===== src/rtl/game_defs_pkg.sv =====
// Shared game encodings: map tile codes, motion codes, sprite geometry and
// the monster controller state encoding, plus small tile/pixel helpers.
package game_defs;

  localparam logic [2:0] MAP_WALL   = 3'd0;
  localparam logic [2:0] MAP_ROAD0  = 3'd1;
  localparam logic [2:0] MAP_ROAD1  = 3'd2;
  localparam logic [2:0] MAP_STAIRS = 3'd3;

  localparam logic [2:0] MOVE_STOP  = 3'd0;
  localparam logic [2:0] MOVE_DOWN  = 3'd1;
  localparam logic [2:0] MOVE_UP    = 3'd2;
  localparam logic [2:0] MOVE_LEFT  = 3'd3;
  localparam logic [2:0] MOVE_RIGHT = 3'd4;

  localparam int SPRITE_LEN     = 32;
  localparam int SPRITE_LOG_LEN = 5;

  localparam logic [15:0] LFSR_MASK = 16'hB400;

  typedef enum logic [1:0] {
    MON_IDLE  = 2'd0,
    MON_QUERY = 2'd1,
    MON_WALK  = 2'd2,
    MON_DEAD  = 2'd3
  } mon_state_e;

  function automatic logic [2:0] pick_dir(input logic [1:0] sel);
    logic [2:0] d;
    d = MOVE_DOWN;
    case (sel)
      2'd1:    d = MOVE_UP;
      2'd2:    d = MOVE_LEFT;
      2'd3:    d = MOVE_RIGHT;
      default: d = MOVE_DOWN;
    endcase
    return d;
  endfunction

  function automatic logic tile_walkable(input logic [2:0] t);
    return (t == MAP_ROAD0) || (t == MAP_ROAD1) || (t == MAP_STAIRS);
  endfunction

  function automatic logic [9:0] tile_to_px(input logic [9:0] t);
    return {t[9-SPRITE_LOG_LEN:0], {SPRITE_LOG_LEN{1'b0}}};
  endfunction

endpackage


===== src/rtl/monster_walker_lfsr16.sv =====
// 16-bit right-shifting Galois LFSR; free-runs every cycle outside reset.
module lfsr16
  import game_defs::*;
#(
  parameter logic [15:0] SEED = 16'hACE1
) (
  input  logic        clk,
  input  logic        rst,
  output logic [15:0] state_o
);

  logic [15:0] state_q, state_d;

  // NOTE: every combinational output gets a default before any branch, so no path can leave it unassigned and infer a latch.
  always_comb begin
    state_d = {1'b0, state_q[15:1]};
    if (state_q[0]) state_d = state_d ^ LFSR_MASK;
  end

  // NOTE: registers take non-blocking assignments so every flop samples pre-edge values regardless of block order.
  always_ff @(posedge clk) begin
    if (rst) state_q <= SEED;
    else     state_q <= state_d;
  end

  assign state_o = state_q;

endmodule


===== src/rtl/monster_walker.sv =====
// Per-monster random-walk controller: idles, probes the map for a walkable
// neighbour, glides one tile over STEP_DELAY*32 cycles, dies after HP_FULL hits.
module monster_walker
  import game_defs::*;
#(
  parameter int unsigned START_R     = 5,
  parameter int unsigned START_C     = 5,
  parameter int unsigned HP_FULL     = 3,
  parameter int unsigned IDLE_CYCLES = 4096,
  parameter int unsigned STEP_DELAY  = 64,
  parameter logic [15:0] LFSR_SEED   = 16'hACE1,
  parameter logic [2:0]  MAP_ID      = 3'd0
) (
  input  logic       clk_13,
  input  logic       rst,
  input  logic [2:0] map_idx,
  input  logic [2:0] dest_type,
  output logic [9:0] dest_r,
  output logic [9:0] dest_c,
  input  logic       hit,
  output logic [9:0] monster_r,
  output logic [9:0] monster_c,
  output logic       monster_alive,
  output logic [2:0] monster_dir,
  output logic [9:0] monster_v,
  output logic [9:0] monster_h
);

  localparam int unsigned WALK_CYCLES = STEP_DELAY * SPRITE_LEN;
  localparam int IDLE_W = (IDLE_CYCLES > 1) ? $clog2(IDLE_CYCLES) : 1;
  localparam int WALK_W = $clog2(WALK_CYCLES);

  localparam logic [IDLE_W-1:0] IDLE_RELOAD = IDLE_W'(IDLE_CYCLES - 1);
  localparam logic [IDLE_W-1:0] IDLE_ONE    = IDLE_W'(1);
  localparam logic [WALK_W-1:0] WALK_RELOAD = WALK_W'(WALK_CYCLES - 1);
  localparam logic [WALK_W-1:0] WALK_ONE    = WALK_W'(1);
  localparam logic [WALK_W-1:0] STEP_MASK   = WALK_W'(STEP_DELAY - 1);
  localparam logic [9:0]        R_RST       = 10'(START_R);
  localparam logic [9:0]        C_RST       = 10'(START_C);
  localparam logic [3:0]        HP_RST      = 4'(HP_FULL);

  mon_state_e        state_q, state_d;
  logic [9:0]        r_q, r_d, c_q, c_d, v_q, v_d, h_q, h_d;
  logic [3:0]        hp_q, hp_d;
  logic [IDLE_W-1:0] idle_cnt_q, idle_cnt_d;
  logic [WALK_W-1:0] walk_cnt_q, walk_cnt_d;
  logic [2:0]        dir_q, dir_d;

  logic [15:0] lfsr_state;
  logic [13:0] lfsr_unused;
  logic [9:0]  dr, dc;
  logic        on_map, hit_ok, blocked;

  lfsr16 #(.SEED(LFSR_SEED)) u_lfsr (
    .clk     (clk_13),
    .rst     (rst),
    .state_o (lfsr_state)
  );

  assign lfsr_unused = lfsr_state[15:2];

  always_comb begin
    state_d    = state_q;
    r_d        = r_q;
    c_d        = c_q;
    v_d        = v_q;
    h_d        = h_q;
    idle_cnt_d = idle_cnt_q;
    walk_cnt_d = walk_cnt_q;
    dir_d      = dir_q;
    dest_r     = r_q;
    dest_c     = c_q;

    // Unit offsets in two's complement; the pixel step reuses the tile offset.
    dr = '0;
    dc = '0;
    case (dir_q)
      MOVE_DOWN:  dr = 10'd1;
      MOVE_UP:    dr = '1;
      MOVE_LEFT:  dc = '1;
      MOVE_RIGHT: dc = 10'd1;
      default:    ;
    endcase

    on_map  = (map_idx == MAP_ID);
    hit_ok  = hit && on_map && (hp_q != '0);
    hp_d    = hit_ok ? hp_q - 4'd1 : hp_q;
    blocked = ((dir_q == MOVE_UP) && (r_q == '0)) || ((dir_q == MOVE_LEFT) && (c_q == '0));

    unique case (state_q)
      MON_IDLE: begin
        if (on_map) begin
          if (idle_cnt_q == '0) begin
            dir_d   = pick_dir(lfsr_state[1:0]);
            state_d = MON_QUERY;
          end else begin
            idle_cnt_d = idle_cnt_q - IDLE_ONE;
          end
        end
      end
      MON_QUERY: begin
        dest_r = r_q + dr;
        dest_c = c_q + dc;
        if (tile_walkable(dest_type) && !blocked) begin
          state_d    = MON_WALK;
          walk_cnt_d = WALK_RELOAD;
        end else begin
          state_d    = MON_IDLE;
          idle_cnt_d = IDLE_RELOAD;
        end
      end
      MON_WALK: begin
        if (walk_cnt_q == '0) begin
          r_d        = r_q + dr;
          c_d        = c_q + dc;
          v_d        = tile_to_px(r_q + dr);
          h_d        = tile_to_px(c_q + dc);
          state_d    = MON_IDLE;
          idle_cnt_d = IDLE_RELOAD;
        end else begin
          walk_cnt_d = walk_cnt_q - WALK_ONE;
          if ((walk_cnt_q & STEP_MASK) == '0) begin
            v_d = v_q + dr;
            h_d = h_q + dc;
          end
        end
      end
      MON_DEAD: ;
    endcase

    // The killing hit overrides any commit or step issued this cycle.
    if (hit_ok && (hp_q == 4'd1)) begin
      state_d = MON_DEAD;
      r_d     = r_q;
      c_d     = c_q;
      v_d     = tile_to_px(r_q);
      h_d     = tile_to_px(c_q);
    end
  end

  always_ff @(posedge clk_13) begin
    if (rst) begin
      state_q    <= MON_IDLE;
      r_q        <= R_RST;
      c_q        <= C_RST;
      v_q        <= tile_to_px(R_RST);
      h_q        <= tile_to_px(C_RST);
      hp_q       <= HP_RST;
      idle_cnt_q <= IDLE_RELOAD;
      walk_cnt_q <= '0;
      dir_q      <= MOVE_STOP;
    end else begin
      state_q    <= state_d;
      r_q        <= r_d;
      c_q        <= c_d;
      v_q        <= v_d;
      h_q        <= h_d;
      hp_q       <= hp_d;
      idle_cnt_q <= idle_cnt_d;
      walk_cnt_q <= walk_cnt_d;
      dir_q      <= dir_d;
    end
  end

  assign monster_r     = r_q;
  assign monster_c     = c_q;
  assign monster_v     = v_q;
  assign monster_h     = h_q;
  assign monster_alive = (hp_q != '0);
  assign monster_dir   = (state_q == MON_WALK) ? dir_q : MOVE_STOP;

endmodule

===== config.mk =====
export PLATFORM = asap7
export DESIGN_NAME = monster_walker
export DESIGN_NICKNAME = d
export VERILOG_FILES = /design/src/rtl/game_defs_pkg.sv /design/src/rtl/monster_walker_lfsr16.sv /design/src/rtl/monster_walker.sv
export SDC_FILE = /design/constraint.sdc
export NUM_CORES = 1
export LEC_CHECK = 0
export BUFFER_PORTS_ARGS = -buffer_cell BUFx3_ASAP7_75t_R
export CAP_MARGIN = 20
export CORE_MARGIN = 1
export CORE_UTILIZATION = 45
export CORNER = BC
export CTS_BUF_LIST = BUFx16f_ASAP7_75t_R
export DETAILED_ROUTE_END_ITERATION = 10
export PLACE_DENSITY = 0.65
export SYNTH_ARGS = -nofsm -noshare
export SYNTH_HDL_FRONTEND = slang
export SYNTH_SLANG_ARGS = --single-unit

===== constraint.sdc =====
# times in ps, capacitances in fF
create_clock -name clk_13 -period 546 [get_ports clk_13]
set_input_delay 136.5 -clock clk_13 [delete_from_list [all_inputs] [get_ports clk_13]]
set_output_delay 136.5 -clock clk_13 [all_outputs]
set_load 10 [all_outputs]

===== asap7_excerpts/config.mk =====
# From asap7/config.mk (excerpt)
# A value set with ?= is a default, which the design's own settings replace.
export DONT_USE_CELLS          = *x1p*_ASAP7* *xp*_ASAP7*
export DONT_USE_CELLS          += SDF* ICG*
export IO_PLACER_H             ?= M4
export IO_PLACER_V             ?= M5
export PLACE_DENSITY ?= 0.60
export MIN_ROUTING_LAYER       ?= M2
export MIN_CLK_ROUTING_LAYER   ?= M4
export MAX_ROUTING_LAYER       ?= M7

===== asap7_excerpts/tech.lef =====
# From asap7/lef/asap7_tech_1x_201209.lef (excerpt)
LAYER M1
  TYPE ROUTING ;
  DIRECTION VERTICAL ;
  PITCH 0.036 ;
  WIDTH 0.018 ;
END M1
LAYER M2
  TYPE ROUTING ;
  DIRECTION HORIZONTAL ;
  WIDTH 0.018 ;
  PITCH 0.045 0.036 ;
END M2
LAYER M3
  TYPE ROUTING ;
  DIRECTION VERTICAL ;
  PITCH 0.036 ;
  WIDTH 0.018 ;
END M3
LAYER M4
  TYPE ROUTING ;
  DIRECTION HORIZONTAL ;
  PITCH 0.048 ;
  WIDTH 0.024 ;
END M4
LAYER M5
  TYPE ROUTING ;
  DIRECTION VERTICAL ;
  PITCH 0.048 ;
  WIDTH 0.024 ;
END M5
LAYER M6
  TYPE ROUTING ;
  DIRECTION HORIZONTAL ;
  PITCH 0.064 ;
  WIDTH 0.032 ;
END M6
LAYER M7
  TYPE ROUTING ;
  DIRECTION VERTICAL ;
  PITCH 0.064 ;
  WIDTH 0.032 ;
  TYPE ROUTING ;
  DIRECTION VERTICAL ;
END M7
# From asap7/lef/asap7sc7p5t_28_R_1x_220121a.lef (excerpt)
SITE asap7sc7p5t
  CLASS CORE ;
  SIZE 0.054 BY 0.270 ;
END asap7sc7p5t

===== asap7_excerpts/setRC.tcl =====
# From asap7/setRC.tcl (excerpt)
# Resistance in kohm and capacitance in fF, per um of wire. Final timing uses extracted values instead.
set_layer_rc -layer M2 -resistance 4.62311E-02 -capacitance 1.84542E-01
set_layer_rc -layer M3 -resistance 3.63251E-02 -capacitance 1.53955E-01
set_layer_rc -layer M4 -resistance 2.03083E-02 -capacitance 1.89434E-01
set_layer_rc -layer M5 -resistance 1.93005E-02 -capacitance 1.71593E-01
set_layer_rc -layer M6 -resistance 1.18619E-02 -capacitance 1.76146E-01
set_layer_rc -layer M7 -resistance 1.25311E-02 -capacitance 1.47030E-01
set_wire_rc -signal -resistance 3.23151E-02 -capacitance 1.73323E-01
set_wire_rc -clock -resistance 5.13971E-02 -capacitance 1.44549E-01

===== asap7_excerpts/cells.lib =====
/* An excerpt, not the whole library; the values are those that the flow read. It holds, for a
   selection of cell families, the type with the most total area after synthesis of run 1. Some
   cells of the worst setup path after layout of run 1 are included. Delay tables are given for some
   arcs of that path, cut to the rows and columns near its slews and loads. Where several tables fit
   an arc's edges, the slowest sets its delay; tables that set no delay on this path are left out.
   Units and nominal conditions, the same in each file, are given once. Other cells, attributes and
   tables are omitted. */
/* asap7/lib/NLDM/asap7sc7p5t_AO_RVT_FF_nldm_211120.lib.gz */
library (asap7sc7p5t_AO_RVT_FF_nldm_211120) {
  delay_model : table_lookup;
  capacitive_load_unit (1,ff);
  leakage_power_unit : "1pW";
  time_unit : "1ps";
  voltage_unit : "1V";
  input_threshold_pct_fall : 50;
  input_threshold_pct_rise : 50;
  nom_temperature : 0;
  nom_voltage : 0.77;
  output_threshold_pct_fall : 50;
  output_threshold_pct_rise : 50;
  slew_lower_threshold_pct_fall : 10;
  slew_lower_threshold_pct_rise : 10;
  slew_upper_threshold_pct_fall : 90;
  slew_upper_threshold_pct_rise : 90;
  operating_conditions (PVT_0P77V_0C) {
    process : 1;
    temperature : 0;
    voltage : 0.77;
  }
  lu_table_template (delay_template_7x7_x1) {
    variable_1 : input_net_transition;
    variable_2 : total_output_net_capacitance;
  }
  cell (AO21x1_ASAP7_75t_R) {
    area : 0.08748;
    leakage_power () {
      value : 82.0151;
    }
    pin (Y) {
      direction : output;
      function : "(A1 * A2) + (B)";
      timing () {
        related_pin : "A1";
        timing_sense : positive_unate;
        timing_type : combinational;
        cell_fall (delay_template_7x7_x1) {
          index_1 ("20, 40, 80");
          index_2 ("1.44, 2.88, 5.76");
          values ( \
            "20.8265, 24.6215, 31.5558", \
            "25.0844, 28.9883, 36.0342", \
            "31.261, 35.103, 42.2648" \
          );
        }
      }
    }
    pin (A1) {
      direction : input;
      capacitance : 0.620008;
      rise_capacitance : 0.620008;
      fall_capacitance : 0.611597;
    }
    pin (A2) {
      direction : input;
      capacitance : 0.634173;
      rise_capacitance : 0.634173;
      fall_capacitance : 0.634001;
    }
    pin (B) {
      direction : input;
      capacitance : 0.634463;
      rise_capacitance : 0.626818;
      fall_capacitance : 0.634463;
    }
  }
}
/* asap7/lib/NLDM/asap7sc7p5t_INVBUF_RVT_FF_nldm_220122.lib.gz */
library (asap7sc7p5t_INVBUF_RVT_FF_nldm_211120) {
  lu_table_template (delay_template_7x7_x1) {
    variable_1 : input_net_transition;
    variable_2 : total_output_net_capacitance;
  }
  cell (BUFx3_ASAP7_75t_R) {
    area : 0.08748;
    pin (Y) {
      direction : output;
      function : "A";
      timing () {
        related_pin : "A";
        timing_sense : positive_unate;
        timing_type : combinational;
        cell_rise (delay_template_7x7_x1) {
          index_1 ("10, 20");
          index_2 ("5.76, 11.52, 23.04");
          values ( \
            "17.6644, 22.9715, 33.2555", \
            "20.3944, 25.6585, 35.9459" \
          );
        }
      }
    }
    pin (A) {
      direction : input;
      capacitance : 0.693513;
      rise_capacitance : 0.693366;
      fall_capacitance : 0.693513;
    }
  }
  cell (INVx1_ASAP7_75t_R) {
    area : 0.04374;
    pin (Y) {
      direction : output;
      function : "!A";
      timing () {
        related_pin : "A";
        timing_sense : negative_unate;
        timing_type : combinational;
        cell_fall (delay_template_7x7_x1) {
          index_1 ("40, 80, 160");
          index_2 ("2.88, 5.76");
          values ( \
            "18.6943, 27.2499", \
            "24.021, 35.6269", \
            "30.6629, 45.8437" \
          );
        }
      }
    }
    pin (A) {
      direction : input;
      capacitance : 0.683716;
      rise_capacitance : 0.683678;
      fall_capacitance : 0.683716;
    }
  }
}
/* asap7/lib/NLDM/asap7sc7p5t_OA_RVT_FF_nldm_211120.lib.gz */
library (asap7sc7p5t_OA_RVT_FF_nldm_211120) {
  cell (OA21x2_ASAP7_75t_R) {
    area : 0.10206;
    leakage_power () {
      value : 118.393;
    }
    pin (Y) {
      direction : output;
      function : "(A1 * B) + (A2 * B)";
    }
    pin (A1) {
      direction : input;
      capacitance : 0.618357;
      rise_capacitance : 0.61012;
      fall_capacitance : 0.618357;
    }
    pin (A2) {
      direction : input;
      capacitance : 0.64849;
      rise_capacitance : 0.64849;
      fall_capacitance : 0.648421;
    }
    pin (B) {
      direction : input;
      capacitance : 0.636321;
      rise_capacitance : 0.636321;
      fall_capacitance : 0.629252;
    }
  }
}
/* asap7/lib/NLDM/asap7sc7p5t_SIMPLE_RVT_FF_nldm_211120.lib.gz */
library (asap7sc7p5t_SIMPLE_RVT_FF_nldm_250407) {
  lu_table_template (delay_template_7x7) {
    variable_1 : input_net_transition;
    variable_2 : total_output_net_capacitance;
  }
  cell (FAx1_ASAP7_75t_R) {
    area : 0.20412;
    pin (CON) {
      direction : output;
      function : "(!A * !B) + (!A * !CI) + (!B * !CI)";
      timing () {
        related_pin : "A";
        timing_sense : negative_unate;
        timing_type : combinational;
        when : "(B * !CI)";
        cell_rise (delay_template_7x7) {
          index_1 ("20, 40");
          index_2 ("0.72, 1.44, 2.88");
          values ( \
            "17.8778, 21.6702, 29.188", \
            "21.6388, 25.9933, 33.9715" \
          );
        }
      }
    }
    pin (SN) {
      direction : output;
      function : "(A * B * !CI) + (A * !B * CI) + (!A * B * CI) + (!A * !B * !CI)";
    }
    pin (A) {
      direction : input;
      capacitance : 2.04328;
      rise_capacitance : 2.04328;
      fall_capacitance : 2.0414;
    }
    pin (B) {
      direction : input;
      capacitance : 2.24198;
      rise_capacitance : 2.23871;
      fall_capacitance : 2.24198;
    }
    pin (CI) {
      direction : input;
      capacitance : 1.65129;
      rise_capacitance : 1.64904;
      fall_capacitance : 1.65129;
    }
  }
  cell (NAND2x2_ASAP7_75t_R) {
    area : 0.1458;
    pin (Y) {
      direction : output;
      function : "(!A) + (!B)";
      timing () {
        related_pin : "B";
        timing_sense : negative_unate;
        timing_type : combinational;
        cell_fall (delay_template_7x7) {
          index_1 ("20, 40, 80");
          index_2 ("11.52, 23.04");
          values ( \
            "20.1783, 31.9038", \
            "25.558, 38.0818", \
            "32.4248, 48.6971" \
          );
        }
      }
    }
    pin (A) {
      direction : input;
      capacitance : 2.09909;
      rise_capacitance : 2.09909;
      fall_capacitance : 2.03619;
    }
    pin (B) {
      direction : input;
      capacitance : 2.22176;
      rise_capacitance : 2.21795;
      fall_capacitance : 2.22176;
    }
  }
  cell (XNOR2x2_ASAP7_75t_R) {
    area : 0.16038;
    cell_leakage_power : 154.365;
    leakage_power () {
      value : 154.365;
    }
    pin (Y) {
      direction : output;
      function : "(A * B) + (!A * !B)";
      timing () {
        related_pin : "B";
        timing_sense : negative_unate;
        timing_type : combinational;
        when : "!A";
        cell_fall (delay_template_7x7) {
          index_1 ("10, 20");
          index_2 ("1.44, 2.88");
          values ( \
            "25.7601, 28.3497", \
            "27.6704, 30.2613" \
          );
        }
      }
    }
    pin (A) {
      direction : input;
      capacitance : 1.08224;
      rise_capacitance : 1.07583;
      fall_capacitance : 1.08224;
    }
    pin (B) {
      direction : input;
      capacitance : 1.01434;
      rise_capacitance : 1.01434;
      fall_capacitance : 0.918217;
    }
  }
}
/* asap7/lib/NLDM/asap7sc7p5t_SEQ_RVT_FF_nldm_220123.lib */
library (asap7sc7p5t_SEQ_RVT_FF_nldm_220123) {
  lu_table_template (delay_template_7x7) {
    variable_1 : input_net_transition;
    variable_2 : total_output_net_capacitance;
  }
  cell (DFFHQNx1_ASAP7_75t_R) {
    area : 0.2916;
    leakage_power () {
      value : 150.698;
    }
    pin (QN) {
      direction : output;
      function : "IQN";
    }
    pin (CLK) {
      direction : input;
      capacitance : 0.52201;
      rise_capacitance : 0.517449;
      fall_capacitance : 0.52201;
    }
    pin (D) {
      direction : input;
      capacitance : 0.62135;
      rise_capacitance : 0.62135;
      fall_capacitance : 0.619256;
    }
    ff (IQN,IQNN) {
      clocked_on : "CLK";
      next_state : "!D";
    }
  }
  cell (DFFHQNx2_ASAP7_75t_R) {
    area : 0.30618;
    pin (QN) {
      direction : output;
      function : "IQN";
      timing () {
        related_pin : "CLK";
        timing_sense : non_unate;
        timing_type : rising_edge;
        cell_fall (delay_template_7x7) {
          index_1 ("5, 10, 20");
          index_2 ("5.76, 11.52");
          values ( \
            "50.5164, 60.307", \
            "52.0612, 61.8517", \
            "54.794, 64.5851" \
          );
        }
      }
    }
    pin (CLK) {
      direction : input;
      capacitance : 0.521959;
      rise_capacitance : 0.517415;
      fall_capacitance : 0.521959;
    }
    pin (D) {
      direction : input;
      capacitance : 0.621553;
      rise_capacitance : 0.621553;
      fall_capacitance : 0.619432;
    }
    ff (IQN,IQNN) {
      clocked_on : "CLK";
      next_state : "!D";
    }
  }
}

**The excerpt's cells in the synthesized netlist of run 1**

Instances and area:

| library cell | number | area (um^2) |
|---|---|---|
| DFFHQNx1 | 88 | 25.661 |
| XNOR2x2 | 39 | 6.255 |
| AO21x1 | 55 | 4.811 |
| OA21x2 | 47 | 4.797 |
| INVx1 | 69 | 3.018 |
| FAx1 | 5 | 1.021 |
| BUFx3 | 6 | 0.525 |
| NAND2x2 | 2 | 0.292 |
| types not in the excerpt (35) | 435 | 44.382 |
| all cells | 746 | 90.760 |

**Worst setup path after layout of run 1, arc by arc**

Loads are pin plus wire capacitance. Wire resistance can move a delay away from a plain table lookup.

- Kind: register to output
- Clock arrival at the launching flip-flop: 37.4 ps

Arcs:

| library cell | arc | edges | input wire delay (ps) | input transition (ps) | fanout | load capacitance (fF) | arc delay (ps) |
|---|---|---|---|---|---|---|---|
| DFFHQNx2 | CLK -> QN | rise -> fall | 0.0 | 10.3 | 9 | 11.01 | 60.7 |
| NOR2x2 | B -> Y | fall -> rise | 0.9 | 43.4 | 5 | 5.59 | 21.2 |
| NAND2x2 | B -> Y | rise -> fall | 0.2 | 28.3 | 17 | 16.87 | 27.0 |
| AO21x1 | A1 -> Y | fall -> fall | 0.7 | 51.4 | 1 | 1.71 | 27.5 |
| FAx1 | CI -> CON | fall -> rise | 0.1 | 13.0 | 3 | 2.01 | 22.7 |
| INVx1 | A -> Y | rise -> fall | 0.1 | 44.7 | 4 | 4.30 | 23.6 |
| FAx1 | A -> CON | fall -> rise | 0.3 | 32.0 | 3 | 2.13 | 28.0 |
| AO32x1 | B2 -> Y | rise -> rise | 0.1 | 45.9 | 2 | 1.94 | 27.0 |
| AND5x1 | E -> Y | rise -> rise | 0.2 | 17.8 | 2 | 1.34 | 32.5 |
| AO32x1 | A3 -> Y | rise -> rise | 0.1 | 16.4 | 1 | 1.09 | 19.9 |
| XNOR2x2 | B -> Y | rise -> fall | 0.1 | 12.2 | 2 | 2.25 | 27.6 |
| AOI21x1 | A2 -> Y | fall -> rise | 0.2 | 10.8 | 1 | 0.79 | 9.1 |
| BUFx3 | A -> Y | rise -> rise | 0.0 | 17.4 | 1 | 10.14 | 23.3 |

- Data arrival time: 391.2 ps
- Data required time: 409.5 ps
- Slack: 18.3 ps

==> summary.md, run 1 <==
| Metric | Value |
|---|---|
| Outcome | finished, final reports clean |
| Worst path arrival time | 391 ps |
| Period utilization | 96.6% |
| Most area-consuming cells after synthesis | DFFHQNx1 (28%), XNOR2x2 (6.9%), AO21x1 (5.3%) |
| Yosys reg bits | 88 |
| Hpwl dp | 1.57 mm |
| R2r startpoint | dir_q[1] |
| Share of layout cells above drive strength 1 | 35.7% |
| Post-synth top flop | DFFHQNx1 |
| Number of global-route vias before repair | 6614 |
| P_leak | 0.0729 uW |
| Actual slew at the worst max-slew pin | 175 ps |
| WL per Instance | 2.40 um |
| Async S/R FF share, synth | 0% |
| Syn_area_per_cell | 0.122 um2 |
| Final Critical Period | 528 ps |
| Worst-path maximum fanout | 17 |
| Yosys top cell area share | 28.3% |
| Post-Syn Area | 90.8 um2 |
| Worst-path clk slew | 10 ps |
| N_diodes | 0 |
| CP Class | flip-flop to output port |
| Final setup viols | 0 |
| Initial core utilization | 45.7% |
| Die width | 16.2 um |
| Area growth, synth to finish | 10.1% |
| Most common cell after layout, fill and taps aside | DFFHQNx1 |
| Syn. warnings | 1 |
| Reg-to-reg slack, setup | 200 ps |
| Gpl congestion | 0.588 |
| Slew HR | 45.3% |
| First-pass detailed-route iteration total | 4 |
| Later-pin clock latency in the skew report | 40 ps |
| GR Overflow Total | 0 |
| Total Power | 536 uW |
| Largest net degree at the start of global routing | 44 |
| Num CTS Buffers | 9 |
| Library cells used by synthesis | 43 |
| Layout net count | 796 |
| Max Root-Sink Buffers | 2 |
| CORE AREA | 199 um2 |
| Maximum VDD drop | 2.86 mV |
| Global-route wire length before repair | 3.32 mm |
| Crit. End Element | output port |
| Via count | 7192 |
| MaxCap Viol Count | 0 |
| R2R Path End | monster_c[9] |
| DRC errors left | 0 |
| Seq/Total Area, Yosys | 28.3% |
| Clk sinks | 88 |
| Top Ports | 73 |
| Max Slew Vio Count | 0 |
| Die area | 262 um2 |
| Total negative setup slack | 0 ps |
| Hold Buf Count CTS | 0 |
| Port buffer count | 72 |
| Via density | 8.07 |
| Clock Tree Root | BUFx16f |
| CP Launch Type | flip-flop |
| Initial drt markers | 273 |
| Routed Antenna Nets | 0 |
| Total GRT Usage | 9.73% |
| Cells after Synth | 746 |
| PwrDens | 5360 mW/mm2 |
| Worst clock skew | 4.35 ps |
| Synth area leader | DFFHQNx1 |
| Crit path to | dest_c[9] |
| Crit path from | dir_q[1] |
| Fmax | 1900 MHz |
| Die H | 16.2 um |
| Commonest non-fill, non-tap cells in the layout | DFFHQNx1 (87), BUFx3 (78), INVx1 (68), AO21x1 (55), AND3x1 (49) |
| RSZ-0062 raised after global routing | no |
| Row count | 52 |
| Reg2reg path depth | 11 |
| WL final | 2.14 mm |
| Crit path required time | 410 ps |
| H-tree depth | 3 |
| Synthesized Nets | 760 |
| Final Hold Vio Count | 0 |
| Worst hold path class | flip-flop to flip-flop |
| CTS tree | built |
==> how the worst min path moves through the flow <==
stage                  startpoint            endpoint  slack, ps  cells past startpoint
2_1_floorplan  u_lfsr.state_o[12]  u_lfsr.state_o[11]         30                      1
3_3_place_gp   u_lfsr.state_o[12]  u_lfsr.state_o[11]         31                      1
3_5_place_dp    u_lfsr.state_o[7]   u_lfsr.state_o[6]         31                      1
4_1_cts        u_lfsr.state_o[12]  u_lfsr.state_o[11]         31                      1
5_1_grt         u_lfsr.state_o[7]   u_lfsr.state_o[6]         32                      1
6_report       u_lfsr.state_o[12]  u_lfsr.state_o[11]         31                      1
==> flip-flops by register name (all words and copies together) (netlist names) <==
name,count
monster_v,10
walk_cnt_q,11
monster_h,10
u_lfsr.state_o,16
hp_q,4
monster_c,10
idle_cnt_q,12
dir_q,3
monster_r,10
state_q,2
==> cell type report <==
class,count,area [um2]
clock buffers,9,2.89
flip-flops and latches,88,25.7
well taps,104,3.03
fillers,1038,98.8
clock inverters,7,0.802
repair buffers,78,6.82
inverters,75,3.40
multi-input cells,530,57.3
==> cells in the mapped netlist (7+ instances only) <==
library cell   n
AND2x2        44
AOI21x1       28
XNOR2x2       39
OAI21x1       11
BUFx2         39
OR2x2         10
AND4x1        24
NOR2x1        25
AOI211x1       7
AND5x1        14
DFFHQNx1      88
AO32x1         9
INVx1         69
NAND2x1       38
AO21x1        55
AND3x1        49
OR4x1         16
OA211x2       23
AO221x1        7
OR3x1         39
OA21x2        47
==> metrics by stage <==
step	hold WS, ps	area [um2]	util [%]	setup slack, ps	instances
2_1_floorplan	30.4	90.8	-	67.4	746
6_report	30.9	99.9	50.3	18.3	891
3_5_place_dp	31.0	96.1	48.4	44.6	874
3_3_place_gp	31.0	96.1	48.4	48.3	874
4_1_cts	31.4	99.8	50.2	1.37	890
5_1_grt	31.7	99.9	50.3	4.66	891
==> report_power, final <==
part / internal, uW / leakage [uW] / switching [uW]
registers: 247 / 0.0134 / 2.37
logic: 7.04 / 0.0561 / 9.37
clock network: 157 / 0.00336 / 113
==> repair_timing <==
action | in CTS | in global routing
endpoints found under the setup margin | 0 | 2
resized for setup | 0 | 2
setup buffers | 0 | 1
==> cells by family (layout without fill, tap and decap cells) <==
kind of cell	count (synthesis)	count (layout)	synth area share [%]
DFF	88	88	28.3
adders and majority gates	5	5	1.12
xor gates and xnor gates	42	42	7.42
buffers and inverters	128	169	8.63
AOI/OAI and AO/OA	205	205	25.4
and+or+nand+nor	278	278	29.1
==> worst max-delay path, cell delays in order (launching register included) <==
cell      delay [ps]
DFFHQNx2          61
NOR2x2            21
NAND2x2           27
AO21x1            28
FAx1              23
INVx1             24
FAx1              28
AO32x1            27
AND5x1            32
AO32x1            20
XNOR2x2           28
AOI21x1            9
BUFx3             23
==> per-layer routing <==
metal  global-route usage, %  wire length, um  vias up  part of all wire, %
M7                         0                0        -                    0
M6                         0                0        0                    0
M5                      2.67               58        0                  2.7
M4                      2.60              240       59                   11
M3                      19.3             1030      546                   48
M2                      22.8              809     3887                   38
M1                         -                -     2700                    -
Power figures use the tool's default switching activity.
==> run 2, diff against run 1 <==
BUFFER_PORTS_ARGS = -buffer_cell BUFx2_ASAP7_75t_R   (was -buffer_cell BUFx3_ASAP7_75t_R)
CORE_UTILIZATION = 34   (was 45)
PLACE_DENSITY = default   (was 0.65)
SYNTH_HIERARCHICAL = 1   (was default)
SYNTH_MINIMUM_KEEP_SIZE = 0   (was default)
==> run 2 against run 1 <==
- critical path type unchanged
- sequential share of layout area fell by 0.40 points
- first-iteration DRC count fell by 56%
- via count fell by 3.0%
- total power rose by 4.1%
- global-route usage fell by 2.4 points
- synthesized area rose by 0.90%
- combinational power barely moved
- cell count rose by 4.2%
- clock power rose by 8.1%
==> summary.md, run 2 <==
| Metric | Value |
|---|---|
| Clk sinks | 88 |
| Clk pwr share | 52.4% |
| Row count | 60 |
| Die area | 339 um2 |
| Commonest non-fill, non-tap cells in the layout | DFFHQNx1 (88), INVx1 (80), BUFx2 (72), NAND2x1 (66), AO21x1 (63) |
| R2r startpoint | dir_q[1] |
| Power Internal | 427 uW |
| Worst hold path class | flip-flop to flip-flop |
| Comb power frac | 2.9% |
| Total GRT Usage | 7.32% |
| Global-route wire length before repair | 3.22 mm |
| NetSw | 131 uW |
| Top Ports | 73 |
| Most common cell after layout, fill and taps aside | DFFHQNx1 |
| Post-route cell area | 101 um2 |
| Cell Area, Placed | 97.2 um2 |
| CP Launch Type | flip-flop |
| Area growth, synth to finish | 10.7% |
| Hold Buf Count CTS | 0 |
| MaxCap Viol Count | 0 |
| PwrDens | 5500 mW/mm2 |
| DRC errors left | 0 |
| Number of global-route vias before repair | 6117 |
| Max Slew Vio Count | 0 |
| Layout net count | 817 |
| Power share of the sequential group | 44.7% |
| Syn. warnings | 33 |
| Worst-path clk slew | 12 ps |
| P_leak | 0.0728 uW |
| GR Overflow Total | 0 |
| Share of layout cells above drive strength 1 | 33.9% |
| Die H | 18.4 um |
| Maximum VDD drop | 3.18 mV |
| Actual slew at the worst max-slew pin | 204 ps |
| Synthesized Nets | 772 |
| Fmax | 1890 MHz |
| Final Hold Vio Count | 0 |
| Reg2reg path depth | 13 |
| Via count | 6974 |
| Worst path arrival time | 392 ps |
| Largest register FFs | 16 |
| Hold Crit Depth | 1 |
| Final WS setup | 17.8 ps |
| Place WS | 63.7 ps |
| First-pass detailed-route iteration total | 4 |
| Crit path from | dir_q[1] |
| Routed Antenna Nets | 0 |
| Post-Syn Area | 91.6 um2 |
| Die width | 18.4 um |
| Crit path required time | 410 ps |
| Initial drt markers | 121 |
| CP Class | flip-flop to output port |
| Later-pin clock latency in the skew report | 40 ps |
| CTS tree | built |
| WL per Instance | 2.27 um |
| Worst clock skew | 4.68 ps |
| Via density | 7.52 |
| Num CTS Buffers | 9 |
| Hold_sp | u_lfsr/state_o[15] |
| N_diodes | 0 |
| Period utilization | 96.7% |
| Hpwl dp | 1.55 mm |
| Slew HR | 36.2% |
| Clock Tree Root | BUFx16f |
| Outcome | finished, final reports clean |
| Sw Ratio | 23.4% |
| Post-CTS Resized | 0 |
| Max Root-Sink Buffers | 2 |
| Cells after Synth | 758 |
| Final setup viols | 0 |
| RSZ-0062 raised after global routing | no |
| Hold Slack | 30.2 ps |
| CORE AREA | 265 um2 |
| Setup Fix Bufs, Post-CTS | 0 |
| Total negative setup slack | 0 ps |
| Syn_area_per_cell | 0.121 um2 |
| Largest net degree at the start of global routing | 42 |
| Gpl congestion | 0.570 |
| Port buffer count | 72 |
| WL final | 2.11 mm |
| Worst-path maximum fanout | 14 |
| Crit. End Element | output port |
| Final Critical Period | 528 ps |
| Initial core utilization | 34.5% |
| H-tree depth | 3 |
-- run 2: cell count changes in the layout (fill, tap and decap cells not counted), sizes merged, moves of 9 or more --
cell / delta
OR3: -9
OA21: -10
XNOR2: +10
AOI21: -15
AND4: -9
NAND2: +26
-- run 2: final timing paths --
kind                         to  slack (ps)
min reg2reg  u_lfsr/state_o[14]          30
max reg2reg        monster_c[7]         196
min          u_lfsr/state_o[14]          30
max                   dest_c[7]          18
-- run 2: worst max-delay path: stages, from the launching register on --
cell	delay, ps
DFFHQNx1	58
INVx4	22
AND3x1	28
INVx3	10
AO21x1	19
FAx1	26
INVx1	23
FAx1	27
INVx1	8
AO22x1	31
OR4x1	32
AO21x1	17
XNOR2x2	20
BUFx2	25
-- run 2: final cells by class --
type                    count  area (um2)
clock inverters             6       0.991
fillers                  1331         164
repair buffers             77        5.69
flip-flops and latches     88        25.7
clock buffers              10        3.21
multi-input cells         543        58.5
inverters                  84        3.91
well taps                 120        3.50
-- run 2: power groups by stage --
stage | clock network (uW) | logic [uW] | registers, uW
2_1_floorplan | 0 | 13.9 | 256
3_3_place_gp | 0 | 16.3 | 257
3_5_place_dp | 0 | 16.3 | 256
4_1_cts | 294 | 16.4 | 250
5_1_grt | 302 | 17.0 | 249
6_report | 292 | 16.2 | 249
-- run 2: stage by stage --
step | power, uW | instances | util (%)
6_report | 558 | 928 | 38.3
5_1_grt | 568 | 928 | 38.3
4_1_cts | 560 | 928 | 38.3
3_5_place_dp | 273 | 912 | 36.7
3_3_place_gp | 273 | 912 | 36.7
2_1_floorplan | 270 | 758 | -
-- run 2: routing by layer --
layer / routed length (um) / GRT usage (%) / part of all wire (%)
M7: 0 / 0 / 0
M6: 0 / 0 / 0
M5: 40 / 1.32 / 1.9
M4: 152 / 2.04 / 7.2
M3: 1030 / 14.7 / 49
M2: 886 / 17.6 / 42
==> run 3, diff against run 2 <==
CORE_ASPECT_RATIO = 0.5   (was default)
PLACE_DENSITY = 0.52   (was default)
clock period = 650 ps   (was 546 ps; I/O delays follow)
==> run 3 against run 2 <==
- total power decreased by 16%
- first-iteration DRC count is 0.83% higher
- non-clock buffer count down 4
- combinational power fell by 15%
- sequential power down 16%
- worst hold slack better by 0.70 ps
- critical endpoint unchanged
- register-to-register slack better by 47 ps
- routed wire length rose by 7.0%
- sequential cell count is the same
==> summary.md, run 3 (same netlist as run 2, synthesis figures left out) <==
| Metric | Value |
|---|---|
| Outcome | finished, final reports clean |
| WL final | 2.26 mm |
| Final Critical Period | 612 ps |
| Total GRT Usage | 8.03% |
| H-tree depth | 3 |
| Worst-path clk slew | 10 ps |
| Reg2reg path depth | 13 |
| CORE AREA | 263 um2 |
| P_leak | 0.0723 uW |
| CTS tree | built |
| Layout net count | 813 |
| Largest net degree at the start of global routing | 43 |
| Fillers | 1320 |
| Hold_sp | u_lfsr/state_o[2] |
| Die area | 343 um2 |
| PwrDens | 4690 mW/mm2 |
| GR Overflow Total | 0 |
| Via count | 7146 |
| Gpl congestion | 0.561 |
| Num CTS Buffers | 9 |
| Initial core utilization | 34.9% |
| RSZ-0062 raised after global routing | no |
| Reg-to-reg slack, setup | 243 ps |
| First-pass detailed-route iteration total | 4 |
| Via density | 8.05 |
| Setup Fix Bufs, Post-CTS | 0 |
| Hpwl dp | 1.61 mm |
| Slew HR | 30.9% |
| Largest register FFs | 16 |
| Actual slew at the worst max-slew pin | 221 ps |
| Worst hold path class | flip-flop to flip-flop |
| Final core occ | 38.1% |
| Number of global-route vias before repair | 6433 |
| Hold Crit Depth | 1 |
| Routed Antenna Nets | 0 |
| Die H | 13.6 um |
| R2R Path End | monster_c[7] |
| Area of the multi-input gates | 58.5 um2 |
| Share of layout cells above drive strength 1 | 33.5% |
| N_diodes | 0 |
| Later-pin clock latency in the skew report | 41 ps |
| Area growth, synth to finish | 9.22% |
| Top Ports | 73 |
| Port buffer count | 72 |
| R2r startpoint | dir_q[0] |
| Clk sinks | 88 |
| FF/Latch Area | 25.7 um2 |
| Post-CTS Resized | 0 |
| Die width | 25.2 um |
| Period utilization | 94.1% |
| Global-route wire length before repair | 3.44 mm |
| Fmax | 1630 MHz |
| Worst clock skew | 5.54 ps |
| Most common cell after layout, fill and taps aside | DFFHQNx1 |
| Hold endpoint | u_lfsr/state_o[1] |
| CP Launch Type | flip-flop |
| WL per Instance | 2.54 um |
| Crit path required time | 488 ps |
| Clock Tree Root | BUFx16f |
| Worst path arrival time | 449 ps |
| Total negative setup slack | 0 ps |
| Final Hold Vio Count | 0 |
| Total Power | 469 uW |
| MaxCap Viol Count | 0 |
| Hold Buf Count CTS | 0 |
| Initial drt markers | 122 |
| DRC errors left | 0 |
| Crit. End Element | output port |
| Commonest non-fill, non-tap cells in the layout | DFFHQNx1 (88), INVx1 (81), BUFx2 (72), NAND2x1 (66), AO21x1 (63) |
| Max Slew Vio Count | 0 |
| Maximum VDD drop | 2.15 mV |
| Final setup viols | 0 |
| CP Class | flip-flop to output port |
| Worst-path maximum fanout | 25 |
| Row count | 42 |
| Max Root-Sink Buffers | 2 |
## run 3: changes by cell type in the layout (fill, tap and decap cells not counted), sizes merged
| cell | change |
|---|---|
| BUF | -4 |
## run 3: final cells by class
class,instances,share of cell area [%]
clock buffers,10,3.21
clock inverters,6,0.991
inverters,84,3.91
multi-input cells,543,58.5
flip-flops and latches,88,25.7
well taps,84,2.45
repair buffers,73,5.34
## run 3: power by group
group	total (uW)	leakage, uW	internal [uW]	switching [uW]
Sequential	209	0.0134	208	1.96
Clock	246	0.00371	146	99.7
Combinational	13.8	0.0552	5.14	8.57
## run 3: per-layer routing
metal	wire length, um	GRT usage [%]	up-vias
M7	0	0	-
M6	0	0	0
M5	67	2.31	0
M4	152	2.15	82
M3	1040	15.1	361
M2	996	19.5	4011
M1	-	-	2692
## run 3: worst max-delay path, stage by stage, from the launching register on
cell      delay (ps)
DFFHQNx1          65
INVx1             40
AND3x1            32
INVx3             27
AO21x1            28
FAx1              26
INVx1             24
FAx1              28
INVx1              8
AO22x1            31
OR4x1             32
AO21x1            17
XNOR2x2           21
BUFx2             25
## run 3: worst max-delay path by stage
stage,from,to,slack (ps),cells after the start
6_report,dir_q[0],dest_c[7],38,13
2_1_floorplan,dir_q[0],dest_c[7],137,14
4_1_cts,dir_q[0],dest_c[7],38,13
3_3_place_gp,dir_q[0],dest_c[7],91,13
3_5_place_dp,dir_q[0],dest_c[7],82,13
5_1_grt,dir_q[0],dest_c[7],18,13
## run 3: stage by stage
step           setup WS [ps]  hold WS [ps]  instance area [um2]  std cells
2_1_floorplan            137          30.4                 91.6        758
3_3_place_gp            90.7          30.7                 95.8        872
3_5_place_dp            81.7          31.0                 95.8        872
4_1_cts                 37.9          31.3                  100        888
5_1_grt                 17.8          31.6                  100        888
6_report                38.2          30.9                  100        888
